--- config.mk ---
export PLATFORM = ihp-sg13g2
export DESIGN_NAME = mem_port_arbiter
export DESIGN_NICKNAME = d
export VERILOG_FILES = /design/src/rtl/mem_port_arbiter.sv
export SDC_FILE = /design/constraint.sdc
export NUM_CORES = 1
export LEC_CHECK = 0
export BUFFER_PORTS_ARGS = -buffer_cell sg13g2_buf_2
export CAP_MARGIN = 25
export CORE_MARGIN = 22
export CORE_UTILIZATION = 40
export CTS_CLUSTER_SIZE = 7
export DETAILED_ROUTE_END_ITERATION = 12
export GPL_ROUTABILITY_DRIVEN = 0
export PLACE_DENSITY = 0.67
export SYNTH_ARGS = -nofsm -noshare
export SYNTH_HDL_FRONTEND = slang
export SYNTH_SLANG_ARGS = --single-unit
--- constraint.sdc ---
create_clock -name clk -period 2.4 [get_ports clk]
set_clock_uncertainty 0.05 [all_clocks]
set_input_delay 0.48 -clock clk [delete_from_list [all_inputs] [get_ports clk]]
set_output_delay 0.48 -clock clk [all_outputs]
set_load 0.01 [all_outputs]
--- src/rtl/mem_port_arbiter.sv ---
// mem_port_arbiter: shares one unified memory port between instruction fetch (I) and load/store (D).
// Optional ARB_ROUND_ROBIN_EN: ties alternate between ports instead of fixed D-over-I priority.
module mem_port_arbiter #(
    parameter int ADDR_W  = 32,
    parameter int DATA_W  = 32,
    parameter int MEM_LAT = 1
) (
    input  logic              clk,
    input  logic              rst,
    input  logic              i_req,
    input  logic [ADDR_W-1:0] i_addr,
    output logic              i_ack,
    output logic [DATA_W-1:0] i_rdata,
    input  logic              d_req,
    input  logic              d_we,
    input  logic [2:0]        d_funct3,
    input  logic [ADDR_W-1:0] d_addr,
    input  logic [DATA_W-1:0] d_wdata,
    output logic              d_ack,
    output logic [DATA_W-1:0] d_rdata,
    output logic [ADDR_W-1:0] mem_addr,
    output logic              mem_we,
    output logic [2:0]        mem_funct3,
    output logic [DATA_W-1:0] mem_wdata,
    input  logic [DATA_W-1:0] mem_rdata,
    output logic              busy,
    output logic              owner
);

    typedef enum logic [1:0] {IDLE, ISSUE, WAIT, RESP} state_t;

    localparam logic [1:0] CNT_INIT = 2'(MEM_LAT - 1);

    state_t            state_q, state_d;
    logic              owner_q, owner_d;
    logic [ADDR_W-1:0] addr_q, addr_d;
    logic              we_q, we_d;
    logic [2:0]        funct3_q, funct3_d;
    logic [DATA_W-1:0] wdata_q, wdata_d;
    logic [1:0]        cnt_q, cnt_d;
    logic [DATA_W-1:0] i_rdata_q, i_rdata_d;
    logic [DATA_W-1:0] d_rdata_q, d_rdata_d;
    logic              grant_win;

`ifdef ARB_ROUND_ROBIN_EN
    logic last_q, last_d;

    // last_q remembers the previous grant so a tie goes to the other port
    always_comb begin
        grant_win = d_req;
        if (i_req && d_req) begin
            grant_win = ~last_q;
        end
        last_d = last_q;
        if (state_q == IDLE && (i_req || d_req)) begin
            last_d = grant_win;
        end
    end

    always_ff @(posedge clk) begin
        if (rst) begin
            last_q <= 1'b0;
        end else begin
            last_q <= last_d;
        end
    end
`else
    assign grant_win = d_req;
`endif

    always_comb begin
        state_d   = state_q;
        owner_d   = owner_q;
        addr_d    = addr_q;
        we_d      = we_q;
        funct3_d  = funct3_q;
        wdata_d   = wdata_q;
        cnt_d     = cnt_q;
        i_rdata_d = i_rdata_q;
        d_rdata_d = d_rdata_q;
        case (state_q)
            IDLE: begin
                if (i_req || d_req) begin
                    owner_d = grant_win;
                    if (grant_win) begin
                        addr_d   = d_addr;
                        we_d     = d_we;
                        funct3_d = d_funct3;
                        wdata_d  = d_wdata;
                    end else begin
                        addr_d   = i_addr;
                        we_d     = 1'b0;
                        funct3_d = 3'b010;
                        wdata_d  = '0;
                    end
                    state_d = ISSUE;
                end
            end
            ISSUE: begin
                if (we_q) begin
                    state_d = RESP;
                end else begin
                    state_d = WAIT;
                    cnt_d   = CNT_INIT;
                end
            end
            WAIT: begin
                // the read word is valid on the last WAIT cycle (counter at 0)
                if (cnt_q == 2'd0) begin
                    if (owner_q) begin
                        d_rdata_d = mem_rdata;
                    end else begin
                        i_rdata_d = mem_rdata;
                    end
                    state_d = RESP;
                end else begin
                    cnt_d = cnt_q - 2'd1;
                end
            end
            RESP: begin
                state_d = IDLE;
            end
            default: begin
                state_d = IDLE;
            end
        endcase
    end

    always_ff @(posedge clk) begin
        if (rst) begin
            state_q   <= IDLE;
            owner_q   <= 1'b0;
            addr_q    <= '0;
            we_q      <= 1'b0;
            funct3_q  <= 3'b000;
            wdata_q   <= '0;
            cnt_q     <= 2'd0;
            i_rdata_q <= '0;
            d_rdata_q <= '0;
        end else begin
            state_q   <= state_d;
            owner_q   <= owner_d;
            addr_q    <= addr_d;
            we_q      <= we_d;
            funct3_q  <= funct3_d;
            wdata_q   <= wdata_d;
            cnt_q     <= cnt_d;
            i_rdata_q <= i_rdata_d;
            d_rdata_q <= d_rdata_d;
        end
    end

    // acks are masked by rst so a transaction cut short by reset never completes
    assign mem_addr   = addr_q;
    assign mem_funct3 = funct3_q;
    assign mem_wdata  = wdata_q;
    assign mem_we     = (state_q == ISSUE) && we_q;
    assign i_ack      = (state_q == RESP) && !owner_q && !rst;
    assign d_ack      = (state_q == RESP) && owner_q && !rst;
    assign i_rdata    = i_rdata_q;
    assign d_rdata    = d_rdata_q;
    assign busy       = (state_q != IDLE);
    assign owner      = owner_q;

endmodule

--- ihp-sg13g2_excerpts/config.mk ---
# From ihp-sg13g2/config.mk (excerpt)
# A value set with ?= is a default, which the design's own settings replace.
export DONT_USE_CELLS += \
sg13g2_lgcp_1 \
sg13g2_sighold \
sg13g2_slgcp_1 \
sg13g2_dfrbp_2
export CORE_MARGIN ?= 17.5
export PLACE_DENSITY ?= 0.65
export MIN_ROUTING_LAYER    ?= Metal2
export MAX_ROUTING_LAYER    ?= Metal5
--- ihp-sg13g2_excerpts/tech.lef ---
# From ihp-sg13g2/lef/sg13g2_tech.lef (excerpt)
LAYER Metal1
  TYPE ROUTING ;
  DIRECTION HORIZONTAL ;
  PITCH 0.42 ;
  WIDTH 0.16 ;
END Metal1
LAYER Metal2
  TYPE ROUTING ;
  DIRECTION VERTICAL ;
  PITCH 0.48 ;
  WIDTH 0.20 ;
END Metal2
LAYER Metal3
  TYPE ROUTING ;
  DIRECTION HORIZONTAL ;
  PITCH 0.42 ;
  WIDTH 0.20 ;
END Metal3
LAYER Metal4
  TYPE ROUTING ;
  DIRECTION VERTICAL ;
  PITCH 0.48 ;
  WIDTH 0.20 ;
END Metal4
LAYER Metal5
  TYPE ROUTING ;
  DIRECTION HORIZONTAL ;
  PITCH 0.42 ;
  WIDTH 0.20 ;
END Metal5
# From ihp-sg13g2/lef/sg13g2_stdcell.lef (excerpt)
SITE CoreSite
  CLASS CORE ;
  SIZE 0.48 BY 3.78 ;
END CoreSite
--- ihp-sg13g2_excerpts/setRC.tcl ---
# From ihp-sg13g2/setRC.tcl (excerpt)
# Resistance in kohm and capacitance in pF, per um of wire. Final timing uses extracted values instead.
set_layer_rc -layer Metal2 -resistance 2.53519E-03 -capacitance 1.69121E-04
set_layer_rc -layer Metal3 -resistance 1.54329E-03 -capacitance 1.82832E-04
set_layer_rc -layer Metal4 -resistance 6.31424E-04 -capacitance 1.66454E-04
set_layer_rc -layer Metal5 -resistance 6.84051E-04 -capacitance 8.57431E-05
set_wire_rc -signal -resistance 2.07259E-03 -capacitance 1.73072E-04
set_wire_rc -clock -resistance 2.48603E-03 -capacitance 1.44812E-04
--- ihp-sg13g2_excerpts/cells.lib ---
/* Parts of the Liberty data used for synthesis and timing (excerpt, values as in the source).
   Cells: for some kinds of gate, the type with the most total area after synthesis of run 1. Some
   cells of the worst setup path after synthesis of run 1 are included. Some of that path's arcs
   have their delay table, with only the index points near the path's slews and loads. Further
   tables are examples, with their first few index points only. Other cells, attributes and tables
   are omitted. */
/* ihp-sg13g2/lib/sg13g2_stdcell_typ_1p20V_25C.lib */
library (sg13g2_stdcell_typ_1p20V_25C) {
  delay_model : table_lookup;
  capacitive_load_unit (1,pf);
  leakage_power_unit : "1pW";
  time_unit : "1ns";
  voltage_unit : "1V";
  nom_temperature : 25;
  nom_voltage : 1.2;
  operating_conditions (sg13g2_stdcell_typ_1p20V_25C) {
    process : 1;
    temperature : 25;
    voltage : 1.2;
  }
  power_lut_template (POWER_7x7ds1) {
    variable_1 : input_transition_time;
    variable_2 : total_output_net_capacitance;
  }
  lu_table_template (TIMING_DELAY_7x7ds1) {
    variable_1 : input_net_transition;
    variable_2 : total_output_net_capacitance;
  }
  power_lut_template (passive_POWER_7x1ds1) {
    variable_1 : input_transition_time;
  }
  cell (sg13g2_buf_1) {
    area : 7.2576;
    pin (X) {
      direction : "output";
      function : "A";
      max_capacitance : 0.3;
      timing () {
        related_pin : "A";
        timing_sense : positive_unate;
        timing_type : combinational;
        cell_fall (TIMING_DELAY_7x7ds1) {
          index_1 ("0.0186, 0.0966");
          index_2 ("0.0234, 0.039, 0.0648");
          values ( \
            "0.107891, 0.142774, 0.200168", \
            "0.142136, 0.177085, 0.234525" \
          );
        }
      }
    }
    pin (A) {
      direction : "input";
      capacitance : 0.00226339;
    }
  }
  cell (sg13g2_buf_2) {
    area : 9.072;
    pin (X) {
      direction : "output";
      function : "A";
      max_capacitance : 0.6;
      timing () {
        related_pin : "A";
        timing_sense : positive_unate;
        timing_type : combinational;
        cell_fall (TIMING_DELAY_7x7ds1) {
          index_1 ("0.0186, 0.0966");
          index_2 ("0.001, 0.0468");
          values ( \
            "0.0610477, 0.122568", \
            "0.0973287, 0.160149" \
          );
        }
      }
    }
    pin (A) {
      direction : "input";
      capacitance : 0.00261926;
    }
  }
  cell (sg13g2_dfrbpq_1) {
    area : 48.9888;
    cell_leakage_power : 510.516;
    pin (Q) {
      direction : "output";
      function : "IQ";
      max_capacitance : 0.3;
    }
    pin (CLK) {
      direction : "input";
      capacitance : 0.00276968;
      internal_power () {
        rise_power (passive_POWER_7x1ds1) {
          index_1 ("0.0186, 0.0966, 0.174");
          values ( \
            "0.0110468, 0.0106605, 0.0106869" \
          );
        }
      }
    }
    pin (D) {
      direction : "input";
      capacitance : 0.00141962;
    }
    pin (RESET_B) {
      direction : "input";
      capacitance : 0.00508666;
    }
    ff (IQ,IQN) {
      clear : "RESET_B'";
      clocked_on : "CLK";
      next_state : "D";
    }
  }
  cell (sg13g2_mux2_1) {
    area : 18.144;
    cell_leakage_power : 246.339;
    pin (X) {
      direction : "output";
      function : "(!S*A0)+(S*A1)";
      max_capacitance : 0.3;
      internal_power () {
        related_pin : "S";
        rise_power (POWER_7x7ds1) {
          index_1 ("0.0186, 0.0966");
          index_2 ("0.001, 0.0234");
          values ( \
            "0.00907677, 0.00945737", \
            "0.00898543, 0.00934673" \
          );
        }
      }
    }
    pin (A0) {
      direction : "input";
      capacitance : 0.00278055;
    }
    pin (A1) {
      direction : "input";
      capacitance : 0.00288461;
    }
    pin (S) {
      direction : "input";
      capacitance : 0.00505031;
    }
  }
  cell (sg13g2_nor2b_1) {
    area : 9.072;
    cell_leakage_power : 130.258;
    pin (Y) {
      direction : "output";
      function : "!(A+!B_N)";
      max_capacitance : 0.3;
    }
    pin (A) {
      direction : "input";
      capacitance : 0.00292348;
    }
    pin (B_N) {
      direction : "input";
      capacitance : 0.00226593;
    }
  }
  cell (sg13g2_nor3_1) {
    area : 9.072;
    pin (Y) {
      direction : "output";
      function : "!(A+B+C)";
      max_capacitance : 0.3;
      timing () {
        related_pin : "B";
        timing_sense : negative_unate;
        timing_type : combinational;
        cell_rise (TIMING_DELAY_7x7ds1) {
          index_1 ("0.0186, 0.0966, 0.174");
          index_2 ("0.001, 0.0234");
          values ( \
            "0.0713288, 0.270165", \
            "0.0964829, 0.298894", \
            "0.112423, 0.325133" \
          );
        }
      }
    }
    pin (A) {
      direction : "input";
      capacitance : 0.00301098;
    }
    pin (B) {
      direction : "input";
      capacitance : 0.00302226;
    }
    pin (C) {
      direction : "input";
      capacitance : 0.00289876;
    }
  }
}
# After elaboration in Yosys (flattened, before gate mapping)
# Index checks and enable logic that the tools add are counted.
[word_totals] elab_cells=46 ff_bits=137 inputBits=136 out_inout_bits=136
[op_classes] bitwise_logic=1 eq_ne=7 reduce_logical=17 muxes=11 addsub=1
[ops] operator="32-bit 2-to-1 mux" count=2
[ops] operator="3-bit AND reduction" count=3
[ops] operator="2-bit 2-to-1 mux" count=4
[ops] operator="2-bit inequality test, second input constant" count=4
[ops] operator="2-bit case mux with 4 select lines" count=1
[ops] operator="1-bit logical AND" count=5
[ops] operator="2-bit == test, second input constant" count=2
[ops] operator="2-bit zero test" count=2
[ops] operator="2-bit case mux with 2 select lines" count=1
[ops] operator="2-bit AND reduction" count=2
[ops] operator="2-bit nonzero test" count=2
[ops] operator="3-bit 2-to-1 mux" count=1
[ops] operator="2-bit by 1-bit == test with 1-bit output, second input constant" count=1
[ops] operator="1-bit zero test" count=2
[ops] operator="1-bit 2-to-1 mux" count=2
[ops] operator="2-bit by 1-bit subtractor with 2-bit output, second input constant" count=1
[ops] operator="1-bit logical OR" count=1
[ops] operator="1-bit inverter" count=1

# Logic depth before layout (Yosys ltp)
# Gate-level depths: netlist of run 1.
[logic_depth] word_depth=3 depth_mapped=7 depth_no_buf=4

# Worst setup path after synthesis of run 1
# No wires, ideal clock.
[synth_path] path_kind="input port to output port" start="in rst" end="out d_ack" slack_ps=864 stages=4 n_path_buf=3 required_time_ps=1870 arrival_time_ps=1006 path_cell_list="buf_2 -> buf_1 -> buf_1 -> nor3_1"
[synth_via] elab_chain_len=2
[synth_lines] element="from (decl)" line_no="9" text="input logic rst,"
[synth_lines] element="1-bit zero test" line_no="159" text="assign d_ack = (state_q == RESP) && owner_q && !rst;"
[synth_lines] element="1-bit logical AND" line_no="159"
[synth_lines] element="to (decl)" line_no="19" text="output logic d_ack,"
# Every way passes these cells.

# Worst setup path in the final report of run 1
[layout_path] start="reg state_q[0]" end="out busy"
[layout_via] elab_chain_len=1
[layout_lines] element="from (decl)" line_no="34" text="state_t state_q, state_d;"
[layout_lines] element="from (signal assigned)" line_no="141" text="state_q <= state_d;"
[layout_lines] element="2-bit nonzero test" line_no="162" text="assign busy = (state_q != IDLE);"
[layout_lines] element="to (decl)" line_no="26" text="output logic busy,"
# Every way passes these cells.

# Use of the excerpt's cells after synthesis of run 1
[synth_cells_by_type] lib_cell="dfrbpq_1" count=137 area_um2=6711.5
[synth_cells_by_type] lib_cell="mux2_1" count=96 area_um2=1741.8
[synth_cells_by_type] lib_cell="nor2b_1" count=97 area_um2=880.0
[synth_cells_by_type] lib_cell="nor3_1" count=68 area_um2=616.9
[synth_cells_by_type] lib_cell="buf_2" count=24 area_um2=217.7
[synth_cells_by_type] lib_cell="buf_1" count=20 area_um2=145.2
[synth_cells_by_type] lib_cell="types not in the excerpt (19)" count=189 area_um2=1885.1
[synth_cells_by_type] lib_cell="all cells" count=631 area_um2=12198.2

# Worst setup path after synthesis of run 1, arc by arc
# No wires, ideal clock.
[synth_launch] path_kind="input port to output port" input_arrival_ns=0.4800
[synth_path_arcs] lib_cell="buf_2" pins="A to X" edges="fall to fall" input_slew_ns=0.0000 fanout=8 load_pF=0.0182 cell_delay_ns=0.0754
[synth_path_arcs] lib_cell="buf_1" pins="A to X" edges="fall to fall" input_slew_ns=0.0402 fanout=10 load_pF=0.0260 cell_delay_ns=0.1232
[synth_path_arcs] lib_cell="buf_1" pins="A to X" edges="fall to fall" input_slew_ns=0.0878 fanout=10 load_pF=0.0285 cell_delay_ns=0.1497
[synth_path_arcs] lib_cell="nor3_1" pins="B to Y" edges="fall to rise" input_slew_ns=0.0954 fanout=1 load_pF=0.0100 cell_delay_ns=0.1774
[synth_capture] arrival_time_ns=1.0058 required_time_ns=1.8700 slack_ns=0.8642

==> impl_metrics.tcl, run 1 <==
set metrics [dict create \
    status "complete, but fails checks" \
    failed_checks "fanout limit" \
    min_path_type "flop to flop" \
    clkLatencyLatePin_ps 360 \
    whs_ps 240 \
    die_h_um 219 \
    critPathKind "flop to output pin" \
    final_cell_mix "buf_2, dfrbpq_1, tiehi, nor2b_1, mux2_1" \
    final_common_cell "buf_2" \
    boundaryPins 272 \
    rsz0062_at_grt "no" \
    cts_buffers 49 \
    antenna_left 0 \
    end_kind "output pin" \
    h-tree-depth 5 \
    syn_area_um2 12200 \
    slew_headroom_pct 72.8 \
    dieArea_um2 47800 \
    max_cap_violations 0 \
    arrival_ps 1190 \
    vias 5812 \
    final-hold-violation-count 0 \
    synth_cell_types 25 \
    antenna_found_initial 0 \
    cts_root_buf "buf_8" \
    fmax_mhz 580 \
    num_rows 46 \
    leakage_nw 932 \
    area_delta_synth_final_pct 40.4 \
    worstPathRequired_ps 1870 \
    crit_path_max_fanout 7 \
    startpoint_type "flop" \
    ys_seq_area_share_pct 55.0 \
    layout-drive-gt1-share_pct 29.2 \
    core-area_um2 30300 \
    synth_cells 631 \
    tritoncts "done" \
    dr.first_iter.drc_count 292 \
    grt_use_total_pct 8.37 \
    setup_violations 0 \
    route.detailed.drc 0 \
    io_buffers 271 \
    worst_slew_pin_slew_ps 681 \
    drv_fanout 1 \
    path_clk_slew_ps 20 \
    cts_buffer_depth 3 \
    final_nets 1248 \
    post-route-period-util_pct 71.8 \
    cts.hold.buffers_added 0 \
    drt_pre_antenna_iters 4 \
    first_global_vias 6297 \
    dp_hpwl_mm 24.6 \
    cts_resized 0 \
    die_width_um 219 \
    cts_sinks 137 \
    start_util_pct 40.3 \
    wl_per_cell_um 26.9 \
    peakVddDrop_mv 7.74 \
    grt_max_degree 17 \
    postRouteWirelength_mm 30.1 \
    grt_pass1_wl_mm 45.0 \
    synth_warnings 1 \
    maxSlewViolCount 0 \
    n_fill_cell 1689 \
    gr-total-overflow 0 \
    post_drt_via_cell_ratio 5.19 \
    tns_ps 0 \
    ys_seq_elements 137 \
    nWellTaps 0 \
    powerDensity_nw_per_um2 423 \
    synth.avg_cell_area_um2 19.3 \
    period_needed_ps 1720 \
    antennaDiodeCount 0 \
    postCtsSetupBuffers 0 \
]
==> state kept, by name, indices dropped and copies added, names as in the netlist <==
name and flops:
cnt_q 2, d_rdata 32, i_rdata 32, mem_addr 32
mem_funct3 3, mem_wdata 32, owner 1, state_q 2
we_q 1
==> layout make-up <==
cell class                      count  area, um2  area share, %
Inverter                            8       45.4          0.265
Timing Repair Buffer              358       3110           18.2
Clock inverter                      9       49.0          0.286
Sequential cell                   137       6710           39.2
Clock buffer                       49       1500           8.78
Multi-Input combinational cell    421       4710           27.5
Tie cell                          137        994           5.81
==> layer usage <==
| layer | share of wire (%) | global-route usage, % | wire length (um) | vias up |
|---|---|---|---|---|
| Metal4 | 0.97 | 0 | 291 | 0 |
| Metal3 | 42 | 12.5 | 12600 | 59 |
| Metal2 | 57 | 22.0 | 17300 | 2626 |
| Metal5 | 0 | 0 | 0 | - |
| Metal1 | - | - | - | 3127 |
==> worst paths after layout <==
kind	cells past startpoint	start	end	slack, ps
setup reg to reg	6	state_q[0]$_SDFFE_PP0P_	mem_addr[7]$_SDFFE_PP0P_	780
hold / removal	2	mem_addr[13]$_SDFFE_PP0P_	mem_addr[13]$_SDFFE_PP0P_	240
hold reg to reg	2	mem_addr[13]$_SDFFE_PP0P_	mem_addr[13]$_SDFFE_PP0P_	240
setup / recovery	3	state_q[0]$_SDFFE_PP0P_	busy	680
==> metrics by stage <==
| stage | setup WS [ps] | cells | area [um2] | power (W) | utilization (%) |
|---|---|---|---|---|---|
| 2_1_floorplan | 864 | 767 | 13200 | 0.00409 | - |
| 3_3_place_gp | 679 | 1061 | 15600 | 0.00444 | 51.4 |
| 3_5_place_dp | 599 | 1061 | 15600 | 0.00445 | 51.4 |
| 4_1_cts | 623 | 1119 | 17100 | 0.00730 | 56.5 |
| 5_1_grt | 510 | 1119 | 17100 | 0.00752 | 56.5 |
| 6_report | 676 | 1119 | 17100 | 0.00725 | 56.5 |
==> cells by family after synthesis <==
logic type | share of synthesized area, %
AOI/OAI and AO/OA | 8.36
DFF | 55.0
xor gates and xnor gates | 0.119
other | 0.0595
and+or+nand+nor | 15.8
muxes | 14.3
buffers and inverters | 6.32
==> cell usage after synthesis <==
library cell	instances	area, um2
mux2_1	96	1740
xnor2_1	1	14.5
and4_1	1	14.5
nor2_2	1	10.9
or2_1	1	9.07
inv_2	1	7.26
buf_8	8	189
nand4_1	1	10.9
buf_4	12	174
buf_2	24	218
buf_1	20	145
nand3_1	35	318
nand2_1	4	29.0
dfrbpq_1	137	6710
a21oi_1	70	635
nor3_1	68	617
and2_1	1	9.07
tiehi	1	7.26
nor2_1	3	21.8
o21ai_1	38	345
a22oi_1	1	10.8
inv_1	7	38.1
a221oi_1	2	29.0
and3_1	1	12.7
nor2b_1	97	880
==> worst max-delay path, cell delays in order (launching register included) <==
cell and delay (ps):
dfrbpq_1 240, nor2_1 320, inv_2 140, buf_2 130
==> where the power goes <==
part           internal [W]  switching, W
Sequential          0.00340     0.0000792
Clock               0.00198      0.000839
Combinational      0.000437      0.000507
Power figures use the tool's default switching activity.
==> inputs of run 2 (changes only) <==
--- a/config.mk
+++ b/config.mk
@@ -5,6 +5,7 @@
 export SDC_FILE = /design/constraint.sdc
 export NUM_CORES = 1
 export LEC_CHECK = 0
+export ABC_AREA = 1
 export BUFFER_PORTS_ARGS = -buffer_cell sg13g2_buf_2
 export CAP_MARGIN = 25
 export CORE_MARGIN = 22
==> constraint.sdc (replaced) <==
create_clock -name clk -period 1.7 [get_ports clk]
set_clock_uncertainty 0.05 [all_clocks]
set_input_delay 0.34 -clock clk [delete_from_list [all_inputs] [get_ports clk]]
set_output_delay 0.34 -clock clk [all_outputs]
set_load 0.01 [all_outputs]
==> run 2 against run 1 <==
Compared with the run above: the flow still finishes with violations (fanout limit); non-clock buffer count increased by 19; die area is 1.5% higher; combinational power increased by 15%; sequential cell count stayed put; sequential power up 38%; sequential share of layout area down 0.73 points; final cell count grew 19%; global-route usage rose by 0.49 points; first-iteration DRC count down 9.9%; area after synthesis increased by 1.9%; count of clock-buffer cells in the layout did not move; critical path depth is the same; critical endpoint unchanged.
==> impl_metrics.tcl, run 2 <==
set metrics [dict create \
    yosys-top-cells-count "nor2_1, nand2_1, dfrbpq_1" \
    cts_resized 0 \
    route.detailed.drc 0 \
    ys_seq_elements 137 \
    final_nets 1464 \
    switching_share_pct 19.4 \
    drt_pre_antenna_iters 6 \
    num_rows 46 \
    io_buffers 271 \
    drv_fanout 1 \
    synthFlopType "dfrbpq_1" \
    crit_path_max_fanout 6 \
    dieArea_um2 48500 \
    synth_area_leaders "dfrbpq_1, nor2_1, nand2_1, nand4_1, inv_1" \
    crit-reg2reg-launch "state_q[0]$_SDFFE_PP0P_" \
    dr.first_iter.drc_count 263 \
    fmax_mhz 708 \
    antennaDiodeCount 0 \
    cts_buffers 49 \
    grt_busiest_layer "Metal2" \
    synth_cells 834 \
    wl_per_cell_um 24.1 \
    dp.cells 1277 \
    grt.metal2_usage_pct 21.7 \
    clkLatencyLatePin_ps 360 \
    core-area_um2 30600 \
    switchingPower_w 0.00191 \
    powerDensity_nw_per_um2 565 \
    tns_ps 0 \
    final-hold-violation-count 0 \
    yosys.area.top_type_share_pct 54.0 \
    critical_path.startpoint "state_q[0]$_SDFFE_PP0P_" \
    whs_ps 116 \
    yosys.cell_count.top_type "nor2_1" \
    dpl_cell_area_um2 15900 \
    final_common_cell "buf_2" \
    h-tree-depth 5 \
    slew_headroom_pct 91.8 \
    antenna_left 0 \
    boundaryPins 272 \
    status "complete, but fails checks" \
    cts.hold.buffers_added 0 \
    postCtsSetupBuffers 0 \
    synth_warnings 1 \
    leakage_nw 914 \
    cts_sinks 137 \
    worstPathRequired_ps 1310 \
    grt_pass1_wl_mm 48.6 \
    syn_area_um2 12400 \
    post_drt_via_cell_ratio 5.03 \
    die_width_um 220 \
    use_metal4_pct 0.266 \
    setup_violations 0 \
    cts_buffer_depth 3 \
    layout-drive-gt1-share_pct 25.0 \
    tritoncts "done" \
    peakVddDrop_mv 8.59 \
    period_needed_ps 1410 \
    dp_hpwl_mm 26.7 \
    start_util_pct 40.6 \
    final_cell_mix "buf_2, nor2_1, nand2_1, dfrbpq_1, tiehi" \
    antenna_found_initial 0 \
    gr-total-overflow 0 \
    pwr-share-seq_pct 48.8 \
    total_power_w 0.00986 \
    failed_checks "fanout limit" \
    startpoint_type "flop" \
    post-route-period-util_pct 83.1 \
    die_h_um 220 \
    synth_cell_types 20 \
    arrival_ps 1020 \
    metal3_usage_pct 14.4 \
    synth.avg_cell_area_um2 14.9 \
    first_global_vias 7176 \
    maxSlewViolCount 0 \
    p_clk_share_pct 40.2 \
    rsz0062_at_grt "no" \
    internal-power_w 0.00795 \
    hp-start "d_wdata[7]" \
    min_path_type "input port to flop" \
    grt_use_total_pct 8.86 \
    grt_max_degree 17 \
    final_cell_area_um2 17400 \
    instances_no_fill 1335 \
    vias 6719 \
    path_clk_slew_ps 20 \
    yosys.area.top_type "dfrbpq_1" \
    area_delta_synth_final_pct 40.4 \
    worst_slew_pin_slew_ps 207 \
    max_cap_violations 0 \
    end_kind "output pin" \
    postRouteWirelength_mm 32.2 \
    ys_seq_area_share_pct 54.0 \
    critPathKind "flop to output pin" \
    cts_root_buf "buf_8" \
    nWellTaps 0 \
    pwr-share-comb_pct 11.1 \
]
==> run 2: cell types whose count changed in the layout (fill, tap and decap cells not counted), moves of 19 or more <==
| cell | delta |
|---|---|
| buf_1 | +19 |
| nor2_1 | +191 |
| a21oi_1 | -33 |
| nand2_1 | +134 |
| nand4_1 | +63 |
| mux2_1 | -96 |
| nor2b_1 | -96 |
| inv_1 | +64 |
| nor3_1 | -30 |
==> run 2: final cells by class <==
class	instances	area, um2
Sequential cell	137	6710
Inverter	74	408
Multi-Input combinational cell	552	4540
Clock inverter	9	49.0
Fill cell	1781	13200
Timing Repair Buffer	377	3240
Clock buffer	49	1500
Tie cell	137	994
==> run 2: power groups by stage <==
stage          combinational, W  sequential (W)  clock (W)
3_3_place_gp            0.00108         0.00483          0
6_report                0.00109         0.00481    0.00396
4_1_cts                 0.00110         0.00481    0.00402
5_1_grt                 0.00123         0.00483    0.00419
3_5_place_dp            0.00110         0.00484          0
2_1_floorplan          0.000586         0.00487          0
==> run 2: worst paths after layout <==
| kind | depth (start not counted) | to | slack (ps) |
|---|---|---|---|
| worst max register to register | 6 | mem_wdata[20]$_SDFFE_PP0P_ | 370 |
| worst min register to register | 2 | cnt_q[1]$_SDFFE_PP0P_ | 240 |
| worst max-delay path | 3 | busy | 290 |
| worst min-delay path | 3 | mem_wdata[7]$_SDFFE_PP0P_ | 120 |
==> run 2: metrics by stage <==
step                worst slack, ps  utilization, %
floorplan                       581               -
global placement                319            51.9
detailed placement              277            51.9
CTS                             236            57.0
global route                    184            57.0
finish                          288            57.0
==> run 2: worst max-delay path: stages (launching register included) <==
cell and delay (ps):
dfrbpq_1 230, nor2_2 170, inv_1 140, buf_2 120
==> run 2: cell families after synthesis <==
group | count (synthesis) | share of synthesized area [%]
and+or+nand+nor | 481 | 31.3
buffers and inverters | 144 | 9.45
DFF | 137 | 54.0
AOI/OAI and AO/OA | 71 | 5.18
other | 1 | 0.0584
==> run 2: routing by layer <==
metal	up-vias	wire length (um)
Metal1	3665	-
Metal2	2949	16600
Metal3	105	14500
Metal4	0	1010
Metal5	-	0
==> inputs of run 3 (changes only) <==
--- a/config.mk
+++ b/config.mk
@@ -5,7 +5,7 @@
 export SDC_FILE = /design/constraint.sdc
 export NUM_CORES = 1
 export LEC_CHECK = 0
-export ABC_AREA = 1
+export ABC_AREA = 0
 export BUFFER_PORTS_ARGS = -buffer_cell sg13g2_buf_2
 export CAP_MARGIN = 25
 export CORE_MARGIN = 22
==> constraint.sdc (replaced) <==
create_clock -name clk -period 1.3 [get_ports clk]
set_clock_uncertainty 0.05 [all_clocks]
set_input_delay 0.26 -clock clk [delete_from_list [all_inputs] [get_ports clk]]
set_output_delay 0.26 -clock clk [all_outputs]
set_load 0.01 [all_outputs]
==> run 3 against run 2 <==
Compared with the run above: the flow still finishes with violations (fanout limit); die area down 1.5%; critical endpoint is now d_ack; sequential cell count did not move; sequential power grew 34%; first-iteration DRC count shrank 19%; via count decreased by 13%; wire length fell by 4.0%; global-route usage shrank 0.35 points.
==> impl_metrics.tcl, run 3 (synthesized netlist as in run 1, its figures left out) <==
set metrics [dict create \
    powerDensity_nw_per_um2 769 \
    final_nets 1273 \
    crit_path_max_fanout 8 \
    area_delta_synth_final_pct 44.5 \
    drv_fanout 1 \
    peakVddDrop_mv 7.98 \
    tritoncts "done" \
    leakage_nw 918 \
    io_buffers 271 \
    core-area_um2 30300 \
    final_common_cell "buf_2" \
    n_fill_cell 1643 \
    critPathKind "flop to output pin" \
    failed_checks "fanout limit" \
    slew_headroom_pct 93.0 \
    cts_buffers 49 \
    start_util_pct 40.3 \
    layout-drive-gt1-share_pct 32.2 \
    boundaryPins 272 \
    route.detailed.drc 0 \
    tns_ps 0 \
    gr-total-overflow 0 \
    dp_hpwl_mm 25.2 \
    rsz0062_at_grt "no" \
    cts.hold.buffers_added 0 \
    die_h_um 219 \
    antenna_found_initial 0 \
    grt_pass1_wl_mm 45.7 \
    post_drt_via_cell_ratio 5.10 \
    cts_sinks 137 \
    grt_use_total_pct 8.51 \
    dieArea_um2 47800 \
    worst_slew_pin_slew_ps 175 \
    startpoint_type "flop" \
    finalWorstSetupSlack_ps 61.4 \
    worstPathRequired_ps 990 \
    wl_per_cell_um 27.0 \
    period_needed_ps 1240 \
    final-hold-violation-count 0 \
    clkLatencyLatePin_ps 360 \
    path_clk_slew_ps 30 \
    die_width_um 219 \
    h-tree-depth 5 \
    end_kind "output pin" \
    preCtsSetupSlack_ps 87.4 \
    grt_max_degree 17 \
    num_rows 46 \
    dp.cells 1084 \
    arrival_ps 930 \
    cts_root_buf "buf_8" \
    postRouteWirelength_mm 30.9 \
    nWellTaps 0 \
    final_cell_mix "buf_2, tiehi, dfrbpq_1, mux2_1, nor2b_1" \
    dr.first_iter.drc_count 213 \
    instances_no_fill 1144 \
    post-route-period-util_pct 95.3 \
    antennaDiodeCount 0 \
    maxSlewViolCount 0 \
    vias 5830 \
    setup_violations 0 \
    fmax_mhz 807 \
    first_global_vias 6263 \
    antenna_left 0 \
    status "complete, but fails checks" \
    drt_pre_antenna_iters 4 \
    final_cell_area_um2 17600 \
    cts_buffer_depth 3 \
    dpl_cell_area_um2 16000 \
    max_cap_violations 0 \
    min_path_type "input port to flop" \
]
==> run 3: worst paths after layout <==
| path | slack, ps | cells after the start | startpoint | end |
|---|---|---|---|---|
| worst min register to register | 240 | 2 | mem_addr[7]$_SDFFE_PP0P_ | mem_addr[7]$_SDFFE_PP0P_ |
| worst min-delay path | 20 | 3 | d_wdata[8] | mem_wdata[8]$_SDFFE_PP0P_ |
| worst max-delay path | 60 | 4 | state_q[1]$_SDFFE_PP0P_ | d_ack |
| worst max register to register | 130 | 5 | state_q[0]$_SDFFE_PP0P_ | i_rdata[3]$_SDFFE_PP0P_ |
==> run 3: worst max-delay path: stages (launching register included) <==
cell and delay, ps:
dfrbpq_2 200, buf_8 80, nand2_1 70, nor3_1 90
buf_2 120
==> run 3: through the flow <==
stage | hold slack, ps | power (W) | utilization (%)
global placement | 229 | 0.00832 | 52.8
floorplan | 219 | 0.00756 | -
global route | 1.35 | 0.0141 | 58.2
CTS | 3.53 | 0.0136 | 58.0
detailed placement | 229 | 0.00835 | 52.8
finish | 23.2 | 0.0135 | 58.2
==> run 3: what timing repair did <==
action                     4_1_cts  5_1_grt
setup buffers                    0        2
pin swaps                        1        1
gates cloned                     0        0
hold endpoints to repair         0        0
gates resized for setup          6        4
setup endpoints to repair        4        4
==> run 3: metal layers <==
| metal | share of wire (%) | up-vias | track usage (%) | wire, um |
|---|---|---|---|---|
| Metal4 | 1.5 | 0 | 0 | 452 |
| Metal1 | - | 3184 | - | - |
| Metal3 | 41 | 58 | 12.6 | 12500 |
| Metal5 | 0 | - | 0 | 0 |
| Metal2 | 58 | 2588 | 22.7 | 17900 |
==> run 3: power by group <==
group	total [W]	internal, W	switching, W
Sequential	0.00643	0.00628	0.000148
Clock	0.00519	0.00366	0.00153
Combinational	0.00192	0.000948	0.000973
==> run 3: cell type report <==
type | count | area [um2] | area share, %
repair buffers | 383 | 3590 | 20.4
flip-flops and latches | 137 | 6720 | 38.1
tie cells | 137 | 994 | 5.64
multi-input cells | 421 | 4720 | 26.8
inverters | 8 | 49.0 | 0.278
clock inverters | 9 | 49.0 | 0.278
clock buffers | 49 | 1500 | 8.54
